`config.mk`:
```
export PLATFORM = asap7
export DESIGN_NAME = pipe_ctrl_n_flat
export DESIGN_NICKNAME = d
export VERILOG_FILES = /design/src/rtl/pipe_ctrl_n_pkg.sv /design/src/rtl/pipe_ctrl_n_if.sv /design/src/rtl/pipe_ctrl_n_perf_cnt.sv /design/src/rtl/pipe_ctrl_n.sv /design/src/flat_wrapper.sv
export SDC_FILE = /design/constraint.sdc
export NUM_CORES = 1
export LEC_CHECK = 0
export BUFFER_PORTS_ARGS = -buffer_cell BUFx2_ASAP7_75t_R
export CAP_MARGIN = 25
export CORE_MARGIN = 1
export CORE_UTILIZATION = 36
export CORNER = BC
export DETAILED_ROUTE_END_ITERATION = 8
export GPL_ROUTABILITY_DRIVEN = 0
export GPL_TIMING_DRIVEN = 1
export HOLD_SLACK_MARGIN = 15.0
export PLACE_DENSITY = 0.69
export SYNTH_ARGS = -nofsm -noshare
export SYNTH_HDL_FRONTEND = slang
export SYNTH_SLANG_ARGS = --single-unit
```
`constraint.sdc`:
```
# times in ps, capacitances in fF
create_clock -name clk -period 235 [get_ports clk]
set_input_delay 23.5 -clock clk [delete_from_list [all_inputs] [get_ports clk]]
set_output_delay 23.5 -clock clk [all_outputs]
set_load 2 [all_outputs]
```
`src/rtl/pipe_ctrl_n_pkg.sv`:
```
// Shared types and stage index constants for the pipeline controller.
package pipe_ctrl_n_pkg;

  typedef enum logic [1:0] {
    DRN_IDLE,
    DRN_DRAIN,
    DRN_RELEASE
  } drain_state_e;

  localparam int unsigned STG_IF  = 0;
  localparam int unsigned STG_ID  = 1;
  localparam int unsigned STG_EXE = 2;
  localparam int unsigned STG_MEM = 3;
  localparam int unsigned STG_WB  = 4;

endpackage

```
`src/rtl/pipe_ctrl_n_if.sv`:
```
// Handshake bundle between pipeline stages (master) and the controller (slave).
interface pipe_ctrl_n_if #(
  parameter int unsigned NSTAGE = 5
);
  logic              if_valid;
  logic [NSTAGE-1:0] stage_ready;
  logic [NSTAGE-1:0] redirect_req;
  logic              drain_req;
  logic [NSTAGE-1:0] stall;
  logic [NSTAGE-1:0] flush;
  logic [NSTAGE-1:0] valid;
  logic              drain_busy;

  modport master (
    output if_valid, stage_ready, redirect_req, drain_req,
    input  stall, flush, valid, drain_busy
  );

  modport slave (
    input  if_valid, stage_ready, redirect_req, drain_req,
    output stall, flush, valid, drain_busy
  );
endinterface

```
`src/rtl/pipe_ctrl_n_perf_cnt.sv`:
```
// Wrapping event counter with enable, used for pipeline performance statistics.
module pipe_perf_cnt #(
  parameter int unsigned PERF_W = 32
) (
  input  logic              clk,
  input  logic              rst,
  input  logic              en,
  output logic [PERF_W-1:0] cnt
);
  always_ff @(posedge clk) begin
    if (rst)     cnt <= '0;
    else if (en) cnt <= cnt + PERF_W'(1);
  end
endmodule

```
`src/rtl/pipe_ctrl_n.sv`:
```
// N-stage pipeline controller: occupancy, stall chain, oldest-wins flush, drain FSM.
// Optional performance counters enabled by defining PIPE_CTRL_PERF_EN.
module pipe_ctrl_n
  import pipe_ctrl_n_pkg::*;
#(
  parameter int unsigned NSTAGE      = 5,
  parameter int unsigned DRAIN_STAGE = STG_ID
`ifdef PIPE_CTRL_PERF_EN
  , parameter int unsigned PERF_W    = 32
`endif
) (
  input  logic              clk,
  input  logic              rst,
  pipe_ctrl_n_if.slave      bus
`ifdef PIPE_CTRL_PERF_EN
  , output logic [PERF_W-1:0] perf_cyc
  , output logic [PERF_W-1:0] perf_ret
  , output logic [PERF_W-1:0] perf_stl
  , output logic [PERF_W-1:0] perf_fls
`endif
);

  logic [NSTAGE-1:1] valid_q;
  logic [NSTAGE-1:0] occ, stall_raw, flush_raw, stall_c, flush_c;
  drain_state_e      state_q, state_n;
  logic              older_busy;

  assign occ        = {valid_q, bus.if_valid};
  assign older_busy = |valid_q[NSTAGE-1:DRAIN_STAGE+1];

  // Each stage carries its own stall / "older redirect" bit so the chains are
  // built from distinct signals rather than a vector feeding back on itself.
  for (genvar i = 0; i < NSTAGE; i++) begin : g_stg
    logic stl, held, older_stl, fl_above;
    if (i == NSTAGE - 1) begin : g_top
      assign older_stl = 1'b0;
      assign fl_above  = 1'b0;
    end else begin : g_mid
      assign older_stl = g_stg[i+1].stl;
      assign fl_above  = g_stg[i+1].fl_above | bus.redirect_req[i+1];
    end
    if (i == DRAIN_STAGE) begin : g_hold
      assign held = (state_q == DRN_DRAIN);
    end else begin : g_nohold
      assign held = 1'b0;
    end
    assign stl          = occ[i] & (~bus.stage_ready[i] | older_stl | held);
    assign stall_raw[i] = stl;
    assign flush_raw[i] = fl_above;
  end

  assign flush_c = rst ? '1 : flush_raw;
  assign stall_c = rst ? '0 : (stall_raw & ~flush_raw);

  always_ff @(posedge clk) begin
    if (rst) begin
      valid_q <= '0;
    end else begin
      for (int unsigned i = 1; i < NSTAGE; i++) begin
        if (flush_c[i])      valid_q[i] <= 1'b0;
        else if (!stall_c[i]) valid_q[i] <= occ[i-1] & bus.stage_ready[i-1]
                                          & ~stall_c[i-1] & ~flush_c[i-1];
      end
    end
  end

  always_ff @(posedge clk) begin
    if (rst) state_q <= DRN_IDLE;
    else     state_q <= state_n;
  end

  always_comb begin
    state_n = state_q;
    unique case (state_q)
      DRN_IDLE:
        if (bus.drain_req && occ[DRAIN_STAGE] && !flush_c[DRAIN_STAGE] && older_busy)
          state_n = DRN_DRAIN;
      DRN_DRAIN:
        if (flush_c[DRAIN_STAGE]) state_n = DRN_IDLE;
        else if (!older_busy)     state_n = DRN_RELEASE;
      DRN_RELEASE:
        state_n = DRN_IDLE;
      default:
        state_n = DRN_IDLE;
    endcase
  end

  assign bus.stall      = stall_c;
  assign bus.flush      = flush_c;
  assign bus.valid      = occ;
  assign bus.drain_busy = (state_q != DRN_IDLE);

`ifdef PIPE_CTRL_PERF_EN
  pipe_perf_cnt #(.PERF_W(PERF_W)) u_cyc (
    .clk(clk), .rst(rst), .en(1'b1), .cnt(perf_cyc));
  pipe_perf_cnt #(.PERF_W(PERF_W)) u_ret (
    .clk(clk), .rst(rst), .en(occ[NSTAGE-1] & bus.stage_ready[NSTAGE-1]), .cnt(perf_ret));
  pipe_perf_cnt #(.PERF_W(PERF_W)) u_stl (
    .clk(clk), .rst(rst), .en(stall_c[0]), .cnt(perf_stl));
  pipe_perf_cnt #(.PERF_W(PERF_W)) u_fls (
    .clk(clk), .rst(rst), .en(|bus.redirect_req), .cnt(perf_fls));
`endif

endmodule
```
`src/flat_wrapper.sv`:
```
// flat-port wrapper written by rule: the top's interface ports become plain ports
module pipe_ctrl_n_flat import pipe_ctrl_n_pkg::*;
#(
  parameter int unsigned NSTAGE      = 5,
  parameter int unsigned DRAIN_STAGE = STG_ID

)
  (clk, rst, bus_if_valid, bus_stage_ready, bus_redirect_req, bus_drain_req, bus_stall, bus_flush, bus_valid, bus_drain_busy);
  pipe_ctrl_n_if #(.NSTAGE(NSTAGE)) bus_i ();
  input  logic clk;
  input  logic rst;
  input wire logic [$bits(bus_i.if_valid)-1:0] bus_if_valid;
  input wire logic [$bits(bus_i.stage_ready)-1:0] bus_stage_ready;
  input wire logic [$bits(bus_i.redirect_req)-1:0] bus_redirect_req;
  input wire logic [$bits(bus_i.drain_req)-1:0] bus_drain_req;
  output wire logic [$bits(bus_i.stall)-1:0] bus_stall;
  output wire logic [$bits(bus_i.flush)-1:0] bus_flush;
  output wire logic [$bits(bus_i.valid)-1:0] bus_valid;
  output wire logic [$bits(bus_i.drain_busy)-1:0] bus_drain_busy;
  assign bus_i.if_valid = bus_if_valid;
  assign bus_i.stage_ready = bus_stage_ready;
  assign bus_i.redirect_req = bus_redirect_req;
  assign bus_i.drain_req = bus_drain_req;
  assign bus_stall = bus_i.stall;
  assign bus_flush = bus_i.flush;
  assign bus_valid = bus_i.valid;
  assign bus_drain_busy = bus_i.drain_busy;
  pipe_ctrl_n #(.NSTAGE(NSTAGE), .DRAIN_STAGE(DRAIN_STAGE)) u_core (.clk(clk), .rst(rst), .bus(bus_i));
endmodule
```
==> key figures, run 1 <==
Outcome
  • Outcome: completed

Timing
  • Fin crit share: 75.69%
  • # setup viols final: 0
  • Fin Clk Skew: approximately 1.6 ps
  • Achievable frequency: approximately 5600 MHz
  • Worst-Margin Slew: 38.19 ps
  • Final TNS setup: 0 ps
  • Slew HR: about nine tenths
  • RSZ-0062 raised after global routing: no
  • Slew Limit Fails: 0
  • Final hold vios: 0
  • Post-route minimum period: 177.9 ps

Power and ir drop
  • Logic pwr share: a little under a fifth
  • Pwr dens: about 9500 nW/um^2
  • Leakage: 0.005712 uW
  • Sequential share of power: between 40% and 50%
  • Int Pwr: between 60 and 70 uW
  • Clock share of power: between 30 and 40%
  • Worst vdd ir: between 2000 and 2500 uV
  • Switch Pwr: around 22 uW
  • Sw Ratio: around 26%

Yosys
  • YS warnings: 1
  • Synth area leaders: DFFHQNx1 (29%), INVx1 (10%), AO21x1 (4.3%), OR2x2 (4.3%), OA211x2 (3.9%)
  • Syn Nets: 67
  • Share of Yosys cell area claimed by the top area cell type: 28.99%
  • Synth unique cells: 25
  • Sequential area share after synthesis: between 20% and 30%
  • #FFs+latches synth: 6
  • Post-synth top area cell: DFFHQNx1
  • Syn Std Cell Area: just over 6 sq um
  • Cells after Synth: 53
  • Synthesized area per cell: approximately 0.11 sq um

Run
  • Max Cap Violations: 0

GRT
  • Total gr overflow: 0
  • Largest net degree at the start of global routing: 7
  • Vias in the first global route: 611
  • GRT Util Overall: 5.066%
  • First-pass GRT wire length: 222 um

CTS
  • TritonCTS clock tree: done
  • Clk buf depth: 2
  • # Post-CTS Setup Buffers: 0
  • Clk root buf: BUFx2
  • CTS Buf Count: 3
  • H-tree depth: 1
  • Clk slew on worst S/H paths: approximately 9 ps
  • Clk sink count: 6
  • Skew-Pair Late Insertion Delay: between 20 and 30 ps
  • Post-CTS sizing: 0

Layout
  • Seq. cell area: ~1.7 sq um
  • Final Non-Filler Cells: 111
  • Proportion of layout cells with a drive suffix above 1: a little under three fifths
  • Layout area overhead: 49.76%
  • Ant diodes: 0
  • Fin nets: 99
  • Filler Cells Inserted: 97
  • Footprint of the multi-input gates: approximately 3.4 sq um

Die
  • I/O pins: 30
  • Starting Density: approximately two fifths
  • Chip Width: a little over 6 um
  • Die height: between 6 and 7 um
  • Die area: roughly 37 sq um
  • Core Region: around 15 sq um
  • Row count: 14

Detailed routing
  • Drt via density: between 5 and 6
  • Drt initial violations: 7
  • M2 Wirelength: 40 um
  • Wirelength per Cell: approximately 1.2 um
  • DRC errors left: 0
  • DRT antenna net count: 0
  • M4 wire length: about 18 um
  • WL M3: 57 um
  • Total number of vias: 568
  • Post-Route WL: between 100 and 150 um
  • Drt pass-1 iters: 2

Setup path
  • Worst Path Arrival: around 150 ps
  • Critical Path Source: u_core.valid_q[4]$_SDFFE_PP0N_
  • RR Startpoint: u_core.valid_q[4]$_SDFFE_PP0N_
  • Critical Path RT: about 210 ps
  • Startpoint types: register
  • Slowest cell on crit path: DFFHQNx1
  • Slowest Stage Delay on Critical Path: ~47 ps
  • Setup CP Type: reg2out
  • Critical Path End Type: output port
  • Critical-path cell list: OA211x2, OA221x2, NOR2x1, BUFx2
  • CP max FO: 6

Placement
  • IO Port Bufs: 28
  • Placed insts: 106
  • Final HPWL DP: between 100 and 150 um

Hold path
  • Hold path start: bus_stage_ready[4]
  • Hold WC Path Type: in2reg
-- power by group through the flow --
| stage | clock network, uW | logic [uW] | registers, uW |
|---|---|---|---|
| finish | 31.5 | 15.6 | 38.8 |
| global route | 33.6 | 16.2 | 38.8 |
| CTS | 31.8 | 15.6 | 38.8 |
| detailed placement | 0 | 14.9 | 39.9 |
| global placement | 0 | 14.7 | 39.9 |
| floorplan | 0 | 7.11 | 39.9 |
-- layout by cell type, fill, tap and decap left out, types with 2 or more instances in the layout --
master / count
BUFx2: 33
OAI21x1: 2
AO21x1: 3
OR3x1: 2
DFFHQNx1: 6
OR2x2: 3
NOR2x1: 2
INVx1: 14
OA211x2: 2
-- what timing repair did --
item	CTS	global route
endpoints found under the hold margin	2	0
setup endpoints to repair	0	0
hold buffers	2	0
-- worst max-delay path: cells and delay by family (launching register included) --
kind	cells	cell delay (ps)
compound gates	2	57
buf+inv	1	15
flops	1	47
simple gates	1	8
-- logic make-up (layout without fill, tap and decap cells) --
kind of cell / count (synthesis) / in the layout / synth area share [%]
buffers and inverters: 18 / 48 / 15.22
and+or+nand+nor: 17 / 17 / 29.71
AOI/OAI and AO/OA: 12 / 12 / 26.09
DFF: 6 / 6 / 28.99
-- Yosys cell counts --
| library cell | count |
|---|---|
| AND3x1 | 1 |
| AND4x1 | 1 |
| AND4x2 | 1 |
| AO21x1 | 3 |
| AOI21x1 | 1 |
| AOI221x1 | 1 |
| BUFx2 | 3 |
| DFFHQNx1 | 6 |
| INVx1 | 14 |
| INVx4 | 1 |
| NAND2x1 | 1 |
| NOR2x1 | 2 |
| NOR2x2 | 1 |
| OA211x2 | 2 |
| OA221x2 | 1 |
| OA33x2 | 1 |
| OAI21x1 | 2 |
| OAI22x1 | 1 |
| OR2x2 | 3 |
| OR2x4 | 1 |
| OR2x6 | 1 |
| OR3x1 | 2 |
| OR3x2 | 1 |
| OR3x4 | 1 |
| OR5x1 | 1 |
-- metal layers --
| metal | up-vias | global-route usage [%] | share of wire [%] |
|---|---|---|---|
| M4 | 25 | 4.368 | 13 |
| M3 | 36 | 8.341 | 42 |
| M1 | 235 | - | - |
| M5 | 0 | 5.340 | 14 |
| M7 | - | 0 | 0 |
| M2 | 272 | 7.652 | 29 |
| M6 | 0 | 0 | 0 |
-- path summary, 6_finish.rpt --
| kind | end | slack, ps | depth (start not counted) |
|---|---|---|---|
| min reg2reg | u_core.state_q[0]$_SDFFE_PP0P_ | 45 | 1 |
| min | u_core.valid_q[4]$_SDFFE_PP0N_ | 18 | 3 |
| max reg2reg | u_core.valid_q[1]$_SDFFE_PP0N_ | 111 | 3 |
| max | bus_stall[1] | 57 | 4 |
-- area by class of cell --
cell class	instances	share of cell area (%)
multi-input combinational	29	37.26
clock buffer	3	2.419
sequential	6	19.35
inverter	15	7.742
timing repair buffer	30	24.19
tap	28	9.032
-- flip-flops by register name (all words and copies together), names as in the netlist --
signal          cells
u_core.state_q      2
u_core.valid_q      4
-- per-stage QoR --
step                      utilization [%]  area, sq um  setup slack, ps  power (uW)  hold slack (ps)
after detailed placement            56.67        8.675            79.72       54.73            39.84
final                               59.05        9.040            57.13       85.92            17.67
after floorplan                         -        6.036            102.5       46.98            23.90
after CTS                           59.05        9.040            56.49       86.30            17.15
after global placement              56.67        8.675            80.62       54.59            39.88
after global routing                59.05        9.040            51.18       88.60            17.00
No activity file was read; power rests on OpenSTA's default activity.
==> run 2, diff against run 1 <==
--- a/config.mk
+++ b/config.mk
@@ -5,6 +5,7 @@
 export SDC_FILE = /design/constraint.sdc
 export NUM_CORES = 1
 export LEC_CHECK = 0
+export ABC_AREA = 1
 export BUFFER_PORTS_ARGS = -buffer_cell BUFx2_ASAP7_75t_R
 export CAP_MARGIN = 25
 export CORE_MARGIN = 1
@@ -14,7 +15,7 @@
 export GPL_ROUTABILITY_DRIVEN = 0
 export GPL_TIMING_DRIVEN = 1
 export HOLD_SLACK_MARGIN = 15.0
-export PLACE_DENSITY = 0.69
+export PLACE_DENSITY = 0.71
 export SYNTH_ARGS = -nofsm -noshare
 export SYNTH_HDL_FRONTEND = slang
 export SYNTH_SLANG_ARGS = --single-unit
==> constraint.sdc (replaced) <==
# times in ps, capacitances in fF
create_clock -name clk -period 159 [get_ports clk]
set_input_delay 15.9 -clock clk [delete_from_list [all_inputs] [get_ports clk]]
set_output_delay 15.9 -clock clk [all_outputs]
set_load 2 [all_outputs]
==> run 2 against run 1 <==
  * The flow now finishes with violations (setup timing)
  * Clock power grew 47%
  * Worst setup slack lost 62 ps
  * Die area grew 0.66%
  * Synthesized cell count is the same
  * Area after synthesis grew 0.96%
  * Register-to-register slack lost 92 ps
  * Core utilization grew 5.8 points
  * Design area grew 9.8%
  * Sequential cell count is the same
==> key figures, run 2 <==
CTS
  • TritonCTS clock tree: done
  • Clk buf depth: 2 (unchanged)
  • CTS Buf Count: 3 (unchanged)
  • Clk root buf: BUFx2
  • Clk slew on worst S/H paths: 10 ps (about the same)
  • H-tree depth: 1 (unchanged)
  • Skew-Pair Late Insertion Delay: 27 ps (about the same)
  • Clk sink count: 6 (unchanged)

Die
  • Chip Width: 6.114 um (+0.33%)
  • Die height: 6.114 um (+0.33%)
  • Row count: 14 (unchanged)
  • I/O pins: 30 (unchanged)
  • Core Region: 15.31 sq um (unchanged)
  • Starting Density: 39.81% (+0.38 points)
  • Die area: 37.38 sq um (+0.66%)

Yosys
  • Syn Std Cell Area: 6.094 sq um (+0.96%)
  • Async SR Flop Fraction: 0% (unchanged)
  • Synth area leaders: DFFHQNx1 (29%), INVx1 (10%), OAI21x1 (7.7%), NOR2x2 (7.2%), NAND2x1 (5.7%)
  • Top FF cell, synth: DFFHQNx1
  • Cells after Synth: 53 (unchanged)
  • Post-synth top area cell: DFFHQNx1
  • Sequential area share after synthesis: 28.71% (-0.28 points)
  • Synthesized area per cell: 0.1150 sq um (+0.96%)
  • Syn Nets: 67 (unchanged)
  • Share of Yosys cell area claimed by the top area cell type: 28.71% (-0.28 points)
  • YS warnings: 1 (unchanged)
  • #FFs+latches synth: 6 (unchanged)
  • Synth unique cells: 22 (-12%)
  • Most frequent cells after synthesis: INVx1 (14), DFFHQNx1 (6), NAND2x1 (4), OAI21x1 (4), NOR2x2 (3)
  • Top-count cell post-synth: INVx1

Setup path
  • Startpoint types: register
  • CP max FO: 2 (-4)
  • Critical Path Source: u_core.state_q[0]$_SDFFE_PP0P_
  • R2R setup slack: 19 ps (-92 ps)
  • Critical Path End Type: output port
  • Reg2Reg Capture Point: u_core.valid_q[1]$_SDFFE_PP0N_
  • Setup CP Type: reg2out
  • Worst Path Arrival: 148 ps (-6 ps)
  • RR Startpoint: u_core.state_q[0]$_SDFFE_PP0P_
  • Critical Path RT: 143 ps (-68 ps)
  • Reg2Reg Depth: 8 (+5)

Layout
  • Finished Core Util: 64.86% (+5.8 points)
  • Max reg flops: 4 (unchanged)
  • Reg with most FFs: u_core.valid_q
  • Commonest non-fill, non-tap cells in the layout: BUFx2 (35), INVx1 (14), BUFx3 (7), DFFHQNx1 (6)
  • Filler Cells Inserted: 108 (+11%)
  • Commonest non-fill, non-tap cell in the layout: BUFx2
  • Fin nets: 109 (+10%)
  • Proportion of layout cells with a drive suffix above 1: 58.06% (+1.4 points)
  • Ant diodes: 0 (unchanged)
  • Seq. cell area: 1.750 sq um (unchanged)
  • Footprint of the multi-input gates: 3.383 sq um (+0.43%)
  • Layout area overhead: 62.93%
  • Top Registers: u_core.valid_q (4), u_core.state_q (2)

Outcome
  • Failing checks: setup timing
  • Outcome: finished, violations left

Timing
  • Achievable frequency: just over 6000 MHz
  • Final setup margin: -5.280 ps (-62.41 ps)
  • Final TNS setup: -10.50 ps (-10.50 ps)
  • Worst-Margin Slew: 39.27 ps (+1.082 ps)
  • Slew Limit Fails: 0 (unchanged)
  • Fin crit share: 103.3%
  • Slew HR: 87.73% (-0.34 points)
  • RSZ-0062 raised after global routing: yes
  • # setup viols final: 2 (+2)
  • Post-route minimum period: between 150 and 200 ps
  • Final hold vios: 0 (unchanged)
  • Fin Clk Skew: 1.346 ps (-0.2754 ps)

Power and ir drop
  • Overall Power: 129.7 uW (+51%)
  • Sw Ratio: 27.51% (+1.6 points)
  • Clock share of power: 35.8% (-0.8 points)
  • Worst vdd ir: 2454 uV (+4.1%)
  • Leakage: 0.006706 uW (+17%)
  • Pwr dens: 13060 nW/um^2 (+37%)
  • Sequential share of power: 44.3% (-0.9 points)
  • Logic pwr share: 20.0% (+1.9 points)
  • Switch Pwr: 35.66 uW (+60%)
  • Int Pwr: 93.98 uW (+48%)

Detailed routing
  • Drt initial violations: 6 (-1)
  • DRT antenna net count: 0 (unchanged)
  • Drt via density: 4.686 (-8.4%)
  • Drt pass-1 iters: 2 (unchanged)
  • Wirelength per Cell: 1.083 um (-12%)
  • Post-Route WL: 131 um (-3.7%)
  • DRC errors left: 0 (unchanged)
  • Total number of vias: 567 (-0.18%)

Hold path
  • Hold Crit Depth: 4 (+1)
  • Hold WC Path Type: in2reg
  • Hold path start: bus_stage_ready[2]
  • Hold endpoint: u_core.valid_q[3]$_SDFFE_PP0N_

GRT
  • GRT Util Overall: 4.978% (-0.087 points)
  • Largest net degree at the start of global routing: 6 (-1)
  • First-pass GRT wire length: 227 um (+2.3%)
  • Vias in the first global route: 615 (+0.65%)
  • Total gr overflow: 0 (unchanged)

Placement
  • Final HPWL DP: 113.6 um (-2.1%)
  • IO Port Bufs: 28 (unchanged)

Run
  • Max Cap Violations: 0 (unchanged)
run 2: area by class of cell:
cell class                 instances  share of cell area [%]
multi-input combinational         29                   34.07
timing repair buffer              39                   29.66
sequential                         6                   17.62
inverter                          16                   8.223
tap                               28                   8.223
clock buffer                       3                   2.203
run 2: through the flow:
stage	std cells	hold slack [ps]	setup WS (ps)	instance area [sq um]
floorplan	53	17.28	32.11	6.094
global placement	107	32.08	17.11	8.806
detailed placement	107	32.62	16.42	8.806
CTS	121	18.67	-7.559	9.929
global route	121	19.73	-13.33	9.929
finish	121	18.42	-5.280	9.929
run 2: worst max path at each step:
stage / to / cells after the start / slack (ps)
floorplan: bus_stall[1] / 6 / 32
global placement: bus_stall[1] / 7 / 17
detailed placement: bus_stall[1] / 7 / 16
CTS: bus_stall[0] / 7 / -8
global route: bus_stall[0] / 7 / -13
finish: bus_stall[0] / 7 / -5
run 2: power by group through the flow:
stage	combinational (uW)	sequential [uW]	clock [uW]
detailed placement	24.4	58.9	0
global route	27.1	57.3	48.3
finish	25.9	57.4	46.4
global placement	24.2	58.9	0
floorplan	12.4	58.9	0
CTS	26.1	57.4	46.1
run 2: cell families after synthesis:
kind of cell / Yosys count / share of synthesized area, %
and+or+nand+nor: 20 / 39.00
buffers and inverters: 18 / 15.79
AOI/OAI and AO/OA: 9 / 16.51
DFF: 6 / 28.71
run 2: critical path: stages (launching register included):
cell and delay [ps]:
DFFHQNx1 38, INVx1 10, NAND2x1 10, AND2x2 18, OAI21x1 11, NAND2x1 11, AOI21x1 8, BUFx3 15
run 2: what timing repair did:
| item | 4_1_cts | 5_1_grt |
|---|---|---|
| setup buffers | 5 | 0 |
| hold buffers | 6 | 0 |
| pin swaps | 2 | 2 |
| cloned | 0 | 0 |
| hold endpoints to repair | 3 | 0 |
| resized for setup | 2 | 0 |
| endpoints found under the setup margin | 2 | 2 |
run 2: routing by layer:
metal	wire length (um)	GRT usage, %	vias to the layer above
M5	12	3.762	0
M1	-	-	243
M7	0	0	-
M2	39	8.929	264
M3	55	8.993	43
M6	0	0	0
M4	23	3.188	17
